<file path="src/rtl/start_rr_scheduler.sv">
`default_nettype none
// ============================================================================
// Module      : start_rr_scheduler
// Description : Round-robin scheduler in front of one shared, fixed-latency,
//               start-triggered engine. Grants one requester at a time,
//               pulses the engine start with the requester ID, and returns
//               a one-hot done pulse to that requester exactly LATENCY
//               cycles after its start by carrying the ID down a tag pipe.
// Ports       : aclk, aresetn (async, active-low)
//               iEnable   - allows new grants (in-flight ops always finish)
//               iReq      - per-requester level request
//               oAck      - one-hot grant, high only in the start cycle
//               oStart    - single-cycle engine start pulse
//               oStartId  - granted ID while oStart=1, else 0
//               oDone     - one-hot done pulse, LATENCY cycles after start
//               oInFlight - started but not yet done operations
//               oIdle     - no arbitration activity and nothing in flight
// Options     : `define START_RR_SCHED_CHECK_EN adds iEngDone (engine
//               result-valid) and sticky oLatErr, set whenever iEngDone
//               disagrees with the retiring tag.
// Revision    : 1.0 - initial release
// ============================================================================
module start_rr_scheduler #(
  parameter int NUM_REQ = 4,
  parameter int LATENCY = 5,
  parameter int MIN_GAP = 0
) (
  input  logic                         aclk,
  input  logic                         aresetn,
  input  logic                         iEnable,
  input  logic [NUM_REQ-1:0]           iReq,
`ifdef START_RR_SCHED_CHECK_EN
  input  logic                         iEngDone,
  output logic                         oLatErr,
`endif
  output logic [NUM_REQ-1:0]           oAck,
  output logic                         oStart,
  output logic [$clog2(NUM_REQ)-1:0]   oStartId,
  output logic [NUM_REQ-1:0]           oDone,
  output logic [$clog2(LATENCY+1)-1:0] oInFlight,
  output logic                         oIdle
);

  localparam int IDW  = $clog2(NUM_REQ);
  localparam int CNTW = $clog2(LATENCY+1);
  localparam int GAPW = 4;

  typedef enum logic [1:0] {
    ST_IDLE  = 2'd0,
    ST_ISSUE = 2'd1,
    ST_GAP   = 2'd2
  } state_t;

  state_t           state, state_nxt;
  logic [IDW-1:0]   ptr;
  logic [IDW-1:0]   winner;
  logic [IDW-1:0]   idx;
  logic             found;
  logic             grant;
  logic [GAPW-1:0]  gap_cnt, gap_nxt;
  logic             tag_vld [LATENCY];
  logic [IDW-1:0]   tag_id  [LATENCY];
  logic [NUM_REQ-1:0] done_nxt;
  logic [CNTW-1:0]  inflight_nxt;

  // Round-robin search: first set request starting just above the last winner.
  always_comb begin
    found  = 1'b0;
    winner = '0;
    idx    = '0;
    for (int i = 1; i <= NUM_REQ; i++) begin
      idx = IDW'((int'(ptr) + i) % NUM_REQ);
      if (!found && iReq[idx]) begin
        found  = 1'b1;
        winner = idx;
      end
    end
  end

  // Next-state logic. The grant decision is taken in IDLE so that oStart and
  // oAck are registered and appear in the following (ISSUE) cycle.
  always_comb begin
    state_nxt = state;
    gap_nxt   = gap_cnt;
    grant     = 1'b0;
    case (state)
      ST_IDLE: begin
        if (iEnable && found) begin
          grant     = 1'b1;
          state_nxt = ST_ISSUE;
        end
      end
      ST_ISSUE: begin
        if (MIN_GAP > 0) begin
          state_nxt = ST_GAP;
          gap_nxt   = GAPW'(MIN_GAP);
        end else begin
          state_nxt = ST_IDLE;
        end
      end
      ST_GAP: begin
        gap_nxt = gap_cnt - GAPW'(1);
        if (gap_cnt <= GAPW'(1)) begin
          state_nxt = ST_IDLE;
        end
      end
      default: state_nxt = ST_IDLE;
    endcase
  end

  // Start and done in the same cycle leave the count unchanged.
  always_comb begin
    inflight_nxt = oInFlight;
    if (oStart && !(|oDone)) begin
      inflight_nxt = oInFlight + CNTW'(1);
    end else if (!oStart && (|oDone)) begin
      inflight_nxt = oInFlight - CNTW'(1);
    end
  end

  // Tag pipe: stage 0 is loaded together with the registered start, so the
  // last stage is valid in cycle start+LATENCY-1 and the registered oDone
  // lands exactly LATENCY cycles after oStart.
  for (genvar s = 0; s < LATENCY; s++) begin : g_tag
    logic           vld_d;
    logic [IDW-1:0] id_d;
    if (s == 0) begin : g_head
      assign vld_d = grant;
      assign id_d  = winner;
    end else begin : g_body
      assign vld_d = tag_vld[s-1];
      assign id_d  = tag_id[s-1];
    end
    always_ff @(posedge aclk or negedge aresetn) begin
      if (!aresetn) begin
        tag_vld[s] <= 1'b0;
        tag_id[s]  <= '0;
      end else begin
        tag_vld[s] <= vld_d;
        tag_id[s]  <= id_d;
      end
    end
  end

  for (genvar g = 0; g < NUM_REQ; g++) begin : g_done
    assign done_nxt[g] = tag_vld[LATENCY-1] && (tag_id[LATENCY-1] == IDW'(g));
  end

  always_ff @(posedge aclk or negedge aresetn) begin
    if (!aresetn) begin
      state     <= ST_IDLE;
      ptr       <= IDW'(NUM_REQ-1);
      gap_cnt   <= '0;
      oAck      <= '0;
      oStart    <= 1'b0;
      oStartId  <= '0;
      oDone     <= '0;
      oInFlight <= '0;
      oIdle     <= 1'b1;
    end else begin
      state     <= state_nxt;
      gap_cnt   <= gap_nxt;
      oStart    <= grant;
      oAck      <= grant ? (NUM_REQ'(1) << winner) : '0;
      oStartId  <= grant ? winner : '0;
      if (grant) begin
        ptr <= winner;
      end
      oDone     <= done_nxt;
      oInFlight <= inflight_nxt;
      oIdle     <= (state_nxt == ST_IDLE) && (inflight_nxt == '0);
    end
  end

`ifdef START_RR_SCHED_CHECK_EN
  // oDone is the registered image of the retiring tag, i.e. the cycle in
  // which the engine result is due.
  always_ff @(posedge aclk or negedge aresetn) begin
    if (!aresetn) begin
      oLatErr <= 1'b0;
    end else if (iEngDone != (|oDone)) begin
      oLatErr <= 1'b1;
    end
  end
`endif

endmodule
`default_nettype wire
</file>
<file path="config.mk">
export PLATFORM = ihp-sg13g2
export DESIGN_NAME = start_rr_scheduler
export DESIGN_NICKNAME = d
export VERILOG_FILES = /design/src/rtl/start_rr_scheduler.sv
export SDC_FILE = /design/constraint.sdc
export NUM_CORES = 1
export LEC_CHECK = 0
export ABC_AREA = 1
export BUFFER_PORTS_ARGS = -buffer_cell sg13g2_buf_2
export CORE_MARGIN = 20
export CORE_UTILIZATION = 60
export CTS_CLUSTER_SIZE = 6
export DETAILED_ROUTE_END_ITERATION = 8
export GPL_TIMING_DRIVEN = 0
export PLACE_DENSITY = 0.85
export SLEW_MARGIN = 30
export SYNTH_ARGS = -nofsm -noshare
export SYNTH_HDL_FRONTEND = slang
export SYNTH_SLANG_ARGS = --single-unit
export TNS_END_PERCENT = 100
</file>
<file path="constraint.sdc">
create_clock -name aclk -period 2 [get_ports aclk]
set_input_delay 0.4 -clock aclk [delete_from_list [all_inputs] [get_ports aclk]]
set_output_delay 0.4 -clock aclk [all_outputs]
set_load 0.1 [all_outputs]
</file>
# After elaboration in Yosys (flattened, before gate mapping)
# Index checks and enable logic that the tools add are counted.
word_totals:
  reg_bits: 37
  latchBits: 0
  ramBits: 0
  romBits: 0
  in_bits: 7
  out_inout_bits: 15
  word_cells: 81
  n_memories: 0
classes:
  n_addsub: 7
  multipliers: 0
  div_mod_pow: 0
  n_lt_le_gt_ge: 5
  eq_ne: 4
  shifts: 1
  muxes: 25
  n_bitwise: 0
  n_reduce_logical: 21
op_table:
  columns: ["cell", "n"]
  rows:
  - ["two-way mux 2 bit", 7]
  - ["< comparator 2 x 3 -> 1 bit, second input constant", 4]
  - ["logical AND 1 bit", 11]
  - ["two-way mux 1 bit", 10]
  - ["binary-select mux 1 bit (select 2 bit)", 4]
  - ["== test 2 bit, second input constant", 3]
  - ["zero test 2 bit", 3]
  - ["two-way mux 3 bit", 2]
  - ["zero test 1 bit", 5]
  - ["adder 2 x 1 -> 2 bit, second input constant", 2]
  - ["adder 2 bit, second input constant", 2]
  - ["less-or-equal comparator 4 x 1 -> 1 bit, second input constant", 1]
  - ["two-way mux 4 bit", 1]
  - ["one-hot mux 2 bit (2 select lines)", 1]
  - ["OR reduction 4 bit", 1]
  - ["<< shifter 1 x 2 -> 4 bit, first input constant", 1]
  - ["subtractor 4 x 1 -> 4 bit, second input constant", 1]
  - ["adder 3 x 1 -> 3 bit, second input constant", 1]
  - ["zero test 3 bit", 1]
  - ["subtractor 3 x 1 -> 3 bit, second input constant", 1]
  - ["== test 2 x 1 -> 1 bit, second input constant", 1]

# Longest topological paths before layout
# Gate-level depths: netlist of the first run.
logic_depth:
  ltp_word: 18
  ltp_mapped: 11
  depth_no_buf: 11

# Worst setup path before layout of the first run
# Ideal clock, no wire load.
synth_path:
  kind: "register to register"
  start: "reg oStart"
  end: "reg oIdle"
  setup_time_ns: 0.120
  arrival_time_ns: 1.058
  t_required_ns: 1.880
  path_slack_ns: 0.822
  stages_incl_launch_ff: 8
  n_path_buf: 0
  synth_period_minus_slack_ns: 1.178
  path_cell_list: "dfrbpq_1 > nand3_1 > o21ai_1 > nand2_1 > nand2_1 > nand2_1 > nor2_1 > nand2_1"
synth_between:
  elab_chain_len: 6
  word_cells_on_any_way: 7
  classes_between: "2 x mux; 5 x reduce/logical"
synth_lines:
  columns: ["element", "line", "source"]
  rows:
  - ["start: declaration", "37", "output logic oStart,"]
  - ["start signal: assignment", "163", "oStart <= grant;"]
  - ["zero test 1 bit", "116", "end else if (!oStart && (|oDone)) begin"]
  - ["logical AND 1 bit", "116", null]
  - ["two-way mux 3 bit", "116", null]
  - ["two-way mux 3 bit *", "114", "if (oStart && !(|oDone)) begin"]
  - ["named net inflight_nxt[2]", "64", "logic [CNTW-1:0] inflight_nxt;"]
  - ["zero test 3 bit *", "171", "oIdle <= (state_nxt == ST_IDLE) && (inflight_nxt == '0);"]
  - ["logical AND 1 bit *", "171", null]
  - ["end signal: assignment", "171", null]
  - ["end: declaration", "41", "output logic oIdle"]
# Mark *: on every way through the listed nets, which the timed path passes. The rest lies on a longest branch.
# A chain may end at the register's enable or synchronous reset.

# Worst setup path in the final report of the first run
layout_path:
  start: "reg ptr[0]"
  end: "reg oAck[1]"
layout_between:
  elab_chain_len: 17
  word_cells_on_any_way: 31
  classes_between: "4 x add/sub; 1 x shift; 19 x mux; 7 x reduce/logical"
layout_lines:
  columns: ["element", "line", "source"]
  rows:
  - ["start: declaration", "55", "logic [IDW-1:0] ptr;"]
  - ["start signal: assignment", "152", "ptr <= IDW'(NUM_REQ-1);"]
  - ["start signal: assignment", "167", "ptr <= winner;"]
  - ["adder 2 x 1 -> 2 bit", "72", "idx = IDW'((int'(ptr) + i) % NUM_REQ);"]
  - ["binary-select mux 1 bit (select 2 bit)", "73", "if (!found && iReq[idx]) begin"]
  - ["two-way mux 1 bit (implied by the code)", "73", null]
  - ["two-way mux 1 bit", "73", null]
  - ["zero test 1 bit", "73", null]
  - ["logical AND 1 bit", "73", null]
  - ["two-way mux 1 bit", "73", null]
  - ["zero test 1 bit", "73", null]
  - ["logical AND 1 bit", "73", null]
  - ["two-way mux 1 bit", "73", null]
  - ["zero test 1 bit", "73", null]
  - ["logical AND 1 bit", "73", null]
  - ["two-way mux 1 bit", "73", null]
  - ["logical AND 1 bit", "88", "if (iEnable && found) begin"]
  - ["two-way mux 1 bit", "88", null]
  - ["two-way mux 1 bit", "86", "case (state)"]
  - ["two-way mux 4 bit *", "164", "oAck <= grant ? (NUM_REQ'(1) << winner) : '0;"]
  - ["end signal: assignment", "164", null]
  - ["end: declaration", "36", "output logic [NUM_REQ-1:0] oAck,"]
# Every way passes the cells marked *; elsewhere a longest branch is shown, timed or not. The select of a mux whose other input is x is not followed.

==> impl_metrics.py, run 1 <==
metrics = {
    "clock_tree": {
        "cts-root-buf": "buf_2",
        "cts_tree": "done",
        "postCtsSetupBuffers": 0,
        "clock_latency_ns": 0.23,
        "clock_sinks": 36,
        "cts_hold_buf": 0,
        "cts.htree.levels": 3,
        "cts_resized": 0,
        "path_clk_slew_ns": 0.06,
        "numCtsBuffers": 9,
        "clock_path_buffers": 2,
    },
    "die": {
        "ios": 22,
        "start_util_pct": 64.3,
        "core_um2": 4380,
        "die-area_um2": 11800,
        "fp.dieW_um": 109,
        "chipHeight_um": 109,
        "rows": 17,
        "tap-cell-count": 0,
    },
    "route": {
        "vias": 1093,
        "drt-pass1-iter-count": 4,
        "drtAntennaViolNets": 0,
        "drc": 0,
        "detail_route.iter0.violations": 38,
        "wl_mm": 4.03,
        "wl_per_cell_um": 20.0,
        "vias_per_cell": 5.41,
    },
    "finish": {
        "multi_input_area_um2": 884,
        "fin_area_um2": 3160,
        "area_growth_pct": 12.2,
        "diodes": 0,
        "nNetsFinal": 207,
        "fillers": 201,
        "register_area_um2": 1760,
        "final_layout_size_suffix_gt1_share_pct": 22.3,
    },
    "global_routing": {
        "grt_antenna_before_repair": 0,
        "grt_pass1_vias": 1100,
        "grt_max_degree": 9,
        "grtUsageTotal_pct": 4.99,
        "overflow": 0,
        "grt_pass1_wl_mm": 6.52,
    },
    "timing": {
        "fin_setup_tns_ns": 0,
        "tightest_slew_ns": 0.225,
        "rsz0062_at_grt": "no",
        "period_minus_slack_ns": 1.33,
        "finalHoldViolCount": 0,
        "drv_fanout": 0,
        "setup_viol": 0,
        "period_share_pct": 66.5,
        "fmax_ghz": 0.752,
        "fin_worst_skew_ns": 0.00773,
        "slew_viol_final": 0,
        "slew_headroom_pct": 91.0,
    },
    "yosys": {
        "synth_comb_area_leader": "simple AND/OR/NAND/NOR gates",
        "synth-simple-area-share_pct": 25.8,
        "yosysTopAreaCell": "dfrbpq_1",
        "synth_area_per_cell_um2": 17.5,
        "netlist_area_um2": 2820,
        "synth.net_count": 168,
        "synth_top_area_share_pct": 62.6,
        "syn_inst": 161,
        "synth_xor_area_share_pct": 3.09,
        "synthMuxAreaShare_pct": 0,
        "yosys_warnings": 1,
        "synth_area_leaders": "dfrbpq_1 (63%), nand2_1 (11%), nor2_1 (4.6%)",
        "yosysSeqAreaShare_pct": 62.6,
        "ys_types": 20,
        "synth_compound_area_share_pct": 2.45,
        "synth.ff_latch_count": 36,
    },
    "worst_setup_path": {
        "critPathKind": "reg -> reg",
        "ff2ff_setup_slack_ns": 0.67,
        "critical_path.max_fanout": 8,
        "cp-end-kind": "flip-flop",
        "start_kind": "flip-flop",
        "critPathArrivalTime_ns": 1.42,
        "worst_ep_required_time_ns": 2.09,
    },
    "job": {
        "max-cap-violations": 0,
    },
    "outcome": {
        "status": "completed",
    },
    "placement": {
        "gp_congestion": 0.524,
        "dp_hpwl_mm": 3.17,
        "io_buffers": 21,
        "place_area_um2": 3060,
    },
    "power_and_ir_drop": {
        "power.total_mw": 2.69,
        "vdd_drop_max_v": 0.00768,
        "p_per_area_nw_per_um2": 850,
        "leakagePower_nw": 94.9,
    },
    "min_path": {
        "hold_class": "reg -> reg",
    },
}
through the flow:
stage	utilization (%)	setup WS [ns]	instances	hold WS [ns]
2_1_floorplan	-	0.822	161	0.184
3_3_place_gp	68.6	0.761	182	0.184
3_5_place_dp	69.8	0.695	189	0.184
4_1_cts	72.2	0.665	202	0.197
5_1_grt	72.2	0.539	202	0.199
6_report	72.2	0.670	202	0.196
flip-flops by register name, indices dropped and copies added, names as in the netlist:
name and flops:
ptr 2, state 1, oStartId 2, g_tag.vld_d 3, oStart 1, oIdle 1
gap_cnt 4, tag_id 2, oDone 4, g_tag.id_d 8, tag_vld 1, oInFlight 3
oAck 4
power by group:
group          switching, mW  total, mW  internal (mW)
combinational          0.746       1.03          0.288
clock                  0.150      0.245         0.0946
sequential            0.0796       1.41           1.33
total                  0.976       2.69           1.71
final cells by class:
class	count	area share, %
buffer	1	1.44
clock inverter	4	0.689
sequential	36	55.8
multi-input combinational	102	28.0
timing repair buffer	28	7.63
clock buffer	9	2.58
inverter	22	3.90
kinds of logic after synthesis:
family                 count (synthesis)
AND/OR/NAND/NOR                       89
flip-flops                            36
buffers and inverters                 23
AO/OA/AOI/OAI                          7
XOR/XNOR                               6
cell usage in the layout, fill, tap and decap left out:
cell,synthesis,layout
nand2_1,42,42
dfrbpq_1,36,36
buf_2,0,30
inv_1,20,24
nor2_1,18,18
nand2_2,8,8
nor3_1,7,7
buf_1,0,7
nand3_1,6,6
xnor2_1,4,4
o21ai_1,3,3
a21oi_1,3,3
inv_2,2,2
nor2_2,2,2
nor2b_1,2,2
xor2_1,2,2
buf_16,1,1
nand3b_1,1,1
and3_1,1,1
nor2b_2,1,1
nand2b_1,1,1
a21o_2,1,1
critical path: stages (launching register included):
cell and delay [ns]:
dfrbpq_1 0.25, buf_16 0.10, buf_1 0.16, xor2_1 0.21, nor2_2 0.08, nor2_1 0.09
a21oi_1 0.08, nand2_1 0.04, nand2_1 0.09, nor3_1 0.09
layer usage:
layer | routed length [µm] | vias to the layer above | global-route usage [%]
Metal5 | 0 | - | 0
Metal4 | 63 | 0 | 0
Metal3 | 1620 | 19 | 6.99
Metal2 | 2340 | 475 | 13.9
Metal1 | - | 599 | -
path summary, 6_finish.rpt:
path / start / end / depth (start not counted)
max: ptr[0]$_DFFE_PN1P_ / oAck[1]$_DFF_PN0_ / 9
min: g_tag[3].id_d[0]$_DFF_PN0_ / g_tag[4].id_d[0]$_DFF_PN0_ / 0
max reg2reg: ptr[0]$_DFFE_PN1P_ / oAck[1]$_DFF_PN0_ / 9
min reg2reg: g_tag[3].id_d[0]$_DFF_PN0_ / g_tag[4].id_d[0]$_DFF_PN0_ / 0
max in group asynchronous: aresetn / g_tag[3].id_d[0]$_DFF_PN0_ / 3
min in group asynchronous: aresetn / oAck[2]$_DFF_PN0_ / 2
cells in the mapped netlist:
library cell   n
nand2_1       42
dfrbpq_1      36
inv_1         20
nor2_1        18
nand2_2        8
nor3_1         7
nand3_1        6
xnor2_1        4
a21oi_1        3
o21ai_1        3
inv_2          2
nor2_2         2
nor2b_1        2
xor2_1         2
a21o_2         1
and3_1         1
buf_16         1
nand2b_1       1
nand3b_1       1
nor2b_2        1
(Power assumes the default switching activity.)
==> inputs of run 2 (changes only) <==
--- a/config.mk
+++ b/config.mk
@@ -8,11 +8,11 @@
 export ABC_AREA = 1
 export BUFFER_PORTS_ARGS = -buffer_cell sg13g2_buf_2
 export CORE_MARGIN = 20
-export CORE_UTILIZATION = 60
+export CORE_UTILIZATION = 55
 export CTS_CLUSTER_SIZE = 6
 export DETAILED_ROUTE_END_ITERATION = 8
 export GPL_TIMING_DRIVEN = 0
-export PLACE_DENSITY = 0.85
+export PLACE_DENSITY = 0.79
 export SLEW_MARGIN = 30
 export SYNTH_ARGS = -nofsm -noshare
 export SYNTH_HDL_FRONTEND = slang
==> constraint.sdc (replaced) <==
create_clock -name aclk -period 1.3 [get_ports aclk]
set_input_delay 0.26 -clock aclk [delete_from_list [all_inputs] [get_ports aclk]]
set_output_delay 0.26 -clock aclk [all_outputs]
set_load 0.1 [all_outputs]
==> run 2 against run 1 <==
Core utilization fell by 5.0 points; clock-buffer cell count did not move; global-route usage fell by 0.28 points; fmax rose by 9.6%; routed wire length fell by 3.3%; cell count rose by 0.50%; critical path type unchanged; clock skew fell by 0.0053 ns; sequential power rose by 54%; critical path depth did not move; sequential cell count did not move; register-to-register slack got worse by 0.58 ns; die area rose by 5.7%.
==> impl_metrics.py, run 2 (synthesis gave the netlist of run 1 again) <==
metrics = {
    "outcome": {
        "status": "completed",
    },
    "route": {
        "vias_per_cell": 5.34,
        "wl_metal3_mm": 1.41,
        "drt-pass1-iter-count": 4,
        "metal4_length_um": 175,
        "drtAntennaViolNets": 0,
        "wirelength_metal2_mm": 2.30,
        "wl_per_cell_um": 19.2,
        "wl_mm": 3.90,
        "vias": 1084,
        "detail_route.iter0.violations": 45,
        "drc": 0,
    },
    "timing": {
        "drv_fanout": 0,
        "whs_ns": 0.194,
        "fmax_ghz": 0.824,
        "slew_viol_final": 0,
        "fin_worst_skew_ns": 0.00241,
        "period_minus_slack_ns": 1.21,
        "period_share_pct": 93.3,
        "setup_viol": 0,
        "finalHoldViolCount": 0,
        "slew_headroom_pct": 91.3,
        "tightest_slew_ns": 0.217,
    },
    "finish": {
        "final_common_cell": "nand2_1",
        "final_layout_size_suffix_gt1_share_pct": 25.6,
        "largest_reg_flops": 8,
        "diodes": 0,
        "fillers": 237,
        "nNetsFinal": 208,
        "area_growth_pct": 15.3,
        "utilization_pct": 67.2,
        "final_cell_mix": "nand2_1 (40), dfrbpq_1 (35), inv_1 (24)",
        "instances_no_fill": 203,
    },
    "die": {
        "chipHeight_um": 112,
        "fp.dieW_um": 112,
        "core_um2": 4830,
        "start_util_pct": 58.3,
        "ios": 22,
        "tap-cell-count": 0,
        "die-area_um2": 12400,
        "rows": 18,
    },
    "placement": {
        "dp_hpwl_mm": 3.09,
        "gp_congestion": 0.508,
        "placed_cells": 188,
        "io_buffers": 21,
    },
    "worst_setup_path": {
        "critical_path.max_fanout": 8,
        "worst_ep_required_time_ns": 1.39,
        "start_kind": "flip-flop",
        "critPathKind": "reg -> reg",
        "critPathArrivalTime_ns": 1.30,
        "cp-end-kind": "flip-flop",
    },
    "global_routing": {
        "grt_pass1_vias": 1057,
        "grtUsageTotal_pct": 4.71,
        "overflow": 0,
        "grt_max_degree": 9,
        "grt_pass1_wl_mm": 6.41,
        "grt_antenna_before_repair": 0,
    },
    "job": {
        "max-cap-violations": 0,
    },
    "clock_tree": {
        "path_clk_slew_ns": 0.04,
        "cts-root-buf": "buf_4",
        "clock_latency_ns": 0.21,
        "cts_hold_buf": 0,
        "clock_sinks": 36,
        "numCtsBuffers": 9,
        "cts_tree": "done",
        "clock_path_buffers": 2,
        "cts.htree.levels": 3,
    },
    "power_and_ir_drop": {
        "power.total_mw": 4.34,
        "leakagePower_nw": 118,
        "p_per_area_nw_per_um2": 1340,
        "vdd_drop_max_v": 0.0182,
    },
    "min_path": {
        "hold_class": "reg -> reg",
    },
}
## run 2: cell type report
cell class	count	area [µm²]	share of cell area, %
sequential	36	1770	54.4
inverter	22	123	3.80
clock inverter	4	21.8	0.670
timing repair buffer	29	263	8.10
buffer	1	45.4	1.40
multi-input combinational	102	898	27.7
clock buffer	9	131	4.02
## run 2: metrics by stage
stage                     instance area (µm²)    TNS, ns  setup WS (ns)
after floorplan                          2820          0          0.122
after CTS                                3200          0        0.00487
after global placement                   3010          0          0.199
after detailed placement                 3050     -0.247        -0.0562
after global routing                     3250  -0.000823      -0.000823
final                                    3250          0         0.0868
## run 2: path summary, 6_finish.rpt
check | startpoint | endpoint | slack (ns) | depth (start not counted)
hold reg to reg | g_tag[1].id_d[0]$_DFF_PN0_ | g_tag[2].id_d[0]$_DFF_PN0_ | 0.19 | 0
max in group asynchronous | aresetn | oStartId[0]$_DFF_PN0_ | 0.33 | 4
setup / recovery | ptr[0]$_DFFE_PN1P_ | oAck[3]$_DFF_PN0_ | 0.09 | 9
setup reg to reg | ptr[0]$_DFFE_PN1P_ | oAck[3]$_DFF_PN0_ | 0.09 | 9
min in group asynchronous | aresetn | tag_id[1]$_DFF_PN0_ | 0.23 | 1
hold / removal | g_tag[1].id_d[0]$_DFF_PN0_ | g_tag[2].id_d[0]$_DFF_PN0_ | 0.19 | 0
## run 2: repair_timing
item	CTS	global route
gates cloned	0	0
pin swaps	2	3
gates resized for setup	1	6
endpoints found under the setup margin	9	10
setup buffers	0	2
## run 2: routing by layer
layer | up-vias | GRT usage [%] | part of all wire [%]
Metal5 | - | 0 | 0.26
Metal3 | 29 | 5.96 | 36
Metal1 | 605 | - | -
Metal2 | 448 | 13.9 | 59
Metal4 | 2 | 0.0391 | 4.5
## run 2: power by group
group / total (mW) / switching [mW] / internal (mW)
Combinational: 1.68 / 1.18 / 0.499
Clock: 0.494 / 0.232 / 0.262
Sequential: 2.17 / 0.113 / 2.05
Total: 4.34 / 1.53 / 2.82
## run 2: critical path, cell delays in order, from the launching register on
cell,delay [ns]
dfrbpq_2,0.22
buf_16,0.08
buf_4,0.10
xor2_1,0.18
nor2_2,0.09
a21o_2,0.14
nand3_1,0.05
buf_4,0.11
nand2_2,0.06
nor2_1,0.06
==> inputs of run 3 (changes only) <==
--- a/config.mk
+++ b/config.mk
@@ -8,11 +8,11 @@
 export ABC_AREA = 1
 export BUFFER_PORTS_ARGS = -buffer_cell sg13g2_buf_2
 export CORE_MARGIN = 20
-export CORE_UTILIZATION = 55
+export CORE_UTILIZATION = 44
 export CTS_CLUSTER_SIZE = 6
 export DETAILED_ROUTE_END_ITERATION = 8
 export GPL_TIMING_DRIVEN = 0
-export PLACE_DENSITY = 0.79
+export PLACE_DENSITY = 0.65
 export SLEW_MARGIN = 30
 export SYNTH_ARGS = -nofsm -noshare
 export SYNTH_HDL_FRONTEND = slang
==> run 3 against run 2 <==
Via count is 2.0% higher; register-to-register slack hardly changed; critical endpoint is now oAck[1]$_DFF_PN0_; routed wire length is 4.8% higher; global-route usage is 0.48 points lower.
==> impl_metrics.py, run 3 (synthesis gave the netlist of run 1 again) <==
metrics = {
    "outcome": {
        "status": "completed",
    },
    "die": {
        "tap-cell-count": 0,
        "rows": 20,
        "core_um2": 6020,
        "die-area_um2": 14400,
        "chipHeight_um": 120,
        "fp.dieW_um": 120,
        "start_util_pct": 46.7,
        "ios": 22,
    },
    "timing": {
        "finalHoldViolCount": 0,
        "fin_setup_tns_ns": 0,
        "fmax_ghz": 0.824,
        "drv_fanout": 0,
        "period_minus_slack_ns": 1.21,
        "rsz0062_at_grt": "no",
        "fin_worst_skew_ns": 0.00308,
        "slew_viol_final": 0,
        "tightest_slew_ns": 0.219,
        "slew_headroom_pct": 91.3,
        "layout_setup_ws_ns": 0.0867,
        "setup_viol": 0,
        "period_share_pct": 93.3,
    },
    "clock_tree": {
        "path_clk_slew_ns": 0.04,
        "cts_tree": "done",
        "numCtsBuffers": 9,
        "cts.htree.levels": 3,
        "clock_latency_ns": 0.21,
        "cts_hold_buf": 0,
        "clock_sinks": 36,
        "clock_path_buffers": 2,
        "cts-root-buf": "buf_4",
    },
    "power_and_ir_drop": {
        "clkPwrFrac_pct": 11.5,
        "vdd_drop_max_v": 0.00905,
        "comb_power_share_pct": 38.5,
        "seq_power_share_pct": 50.0,
        "p_per_area_nw_per_um2": 1340,
        "p_switching_mw": 1.54,
        "internal-power_mw": 2.80,
        "leakagePower_nw": 189,
        "swShare_pct": 35.4,
    },
    "global_routing": {
        "overflow": 0,
        "grt_antenna_before_repair": 0,
        "grt_pass1_wl_mm": 6.54,
        "grt_max_degree": 9,
        "grtUsageTotal_pct": 4.22,
        "grt_pass1_vias": 1128,
    },
    "worst_setup_path": {
        "worst_ep_required_time_ns": 1.38,
        "critPathKind": "reg -> reg",
        "critPathArrivalTime_ns": 1.29,
        "critical_path.max_fanout": 8,
        "start_kind": "flip-flop",
        "cp-end-kind": "flip-flop",
    },
    "placement": {
        "io_buffers": 21,
        "dp_slack_ns": -0.0581,
        "gp_congestion": 0.483,
        "place_area_um2": 3060,
        "dp_hpwl_mm": 3.16,
    },
    "finish": {
        "area_growth_pct": 15.2,
        "diodes": 0,
        "final_layout_size_suffix_gt1_share_pct": 23.4,
        "largest_reg_flops": 8,
        "multi_input_area_um2": 887,
        "utilization_pct": 53.9,
        "final_cell_mix": "nand2_1 (42), dfrbpq_1 (35), inv_1 (24)",
        "nNetsFinal": 210,
        "final_common_cell": "nand2_1",
        "register_area_um2": 1770,
        "fillers": 340,
        "fin_area_um2": 3240,
    },
    "route": {
        "wl_per_cell_um": 19.9,
        "detail_route.iter0.violations": 59,
        "drc": 0,
        "drt-pass1-iter-count": 4,
        "vias_per_cell": 5.40,
        "wl_mm": 4.08,
        "vias": 1106,
        "drtAntennaViolNets": 0,
    },
    "min_path": {
        "hold_class": "reg -> reg",
    },
    "job": {
        "max-cap-violations": 0,
    },
}
[run 3: final timing paths]
path / startpoint / to / slack, ns / depth (start not counted)
worst max-delay path: ptr[0]$_DFFE_PN1P_ / oAck[1]$_DFF_PN0_ / 0.09 / 8
worst min-delay path: g_tag[2].id_d[1]$_DFF_PN0_ / g_tag[3].id_d[1]$_DFF_PN0_ / 0.19 / 0
worst max register to register: ptr[0]$_DFFE_PN1P_ / oAck[1]$_DFF_PN0_ / 0.09 / 8
worst min register to register: g_tag[2].id_d[1]$_DFF_PN0_ / g_tag[3].id_d[1]$_DFF_PN0_ / 0.19 / 0
max in group asynchronous: aresetn / g_tag[1].id_d[1]$_DFF_PN0_ / 0.68 / 3
min in group asynchronous: aresetn / gap_cnt[3]$_DFFE_PN0P_ / 0.34 / 2
[run 3: layout make-up]
| type | instances | area share, % |
|---|---|---|
| clock buffer | 9 | 4.03 |
| sequential | 36 | 54.4 |
| inverter | 22 | 3.80 |
| buffer | 1 | 1.40 |
| timing repair buffer | 31 | 8.33 |
| multi-input combinational | 102 | 27.3 |
| clock inverter | 4 | 0.671 |
[run 3: repair_timing]
action / 4_1_cts / 5_1_grt
setup endpoints to repair: 9 / 10
pin swaps: 1 / 2
resized for setup: 1 / 3
setup buffers: 0 / 3
[run 3: metal layers]
metal	part of all wire (%)	wire (µm)	up-vias	global-route usage [%]
Metal5	0	0	-	0
Metal4	1.3	53	0	0
Metal3	40	1610	9	5.95
Metal2	59	2420	492	11.7
Metal1	-	-	605	-
[run 3: stage by stage]
| stage | hold slack [ns] | power (mW) | std cells |
|---|---|---|---|
| floorplan | 0.184 | 3.45 | 161 |
| global placement | 0.185 | 3.74 | 182 |
| detailed placement | 0.184 | 3.81 | 189 |
| CTS | 0.195 | 4.32 | 202 |
| global route | 0.192 | 4.57 | 205 |
| finish | 0.194 | 4.34 | 205 |
[run 3: critical path, stage by stage, from the launching register on]
cell	delay (ns)
dfrbpq_2	0.21
buf_16	0.08
buf_4	0.11
xor2_1	0.17
buf_1	0.11
nor2_1	0.03
nand2_1	0.04
nand3_1	0.20
nor3_1	0.14
[run 3: power groups by stage]
stage | clock (mW) | combinational (mW) | sequential [mW]
6_report | 0.499 | 1.67 | 2.17
5_1_grt | 0.567 | 1.81 | 2.20
4_1_cts | 0.518 | 1.63 | 2.17
3_5_place_dp | 0 | 1.62 | 2.19
3_3_place_gp | 0 | 1.57 | 2.17
2_1_floorplan | 0 | 0.733 | 2.72
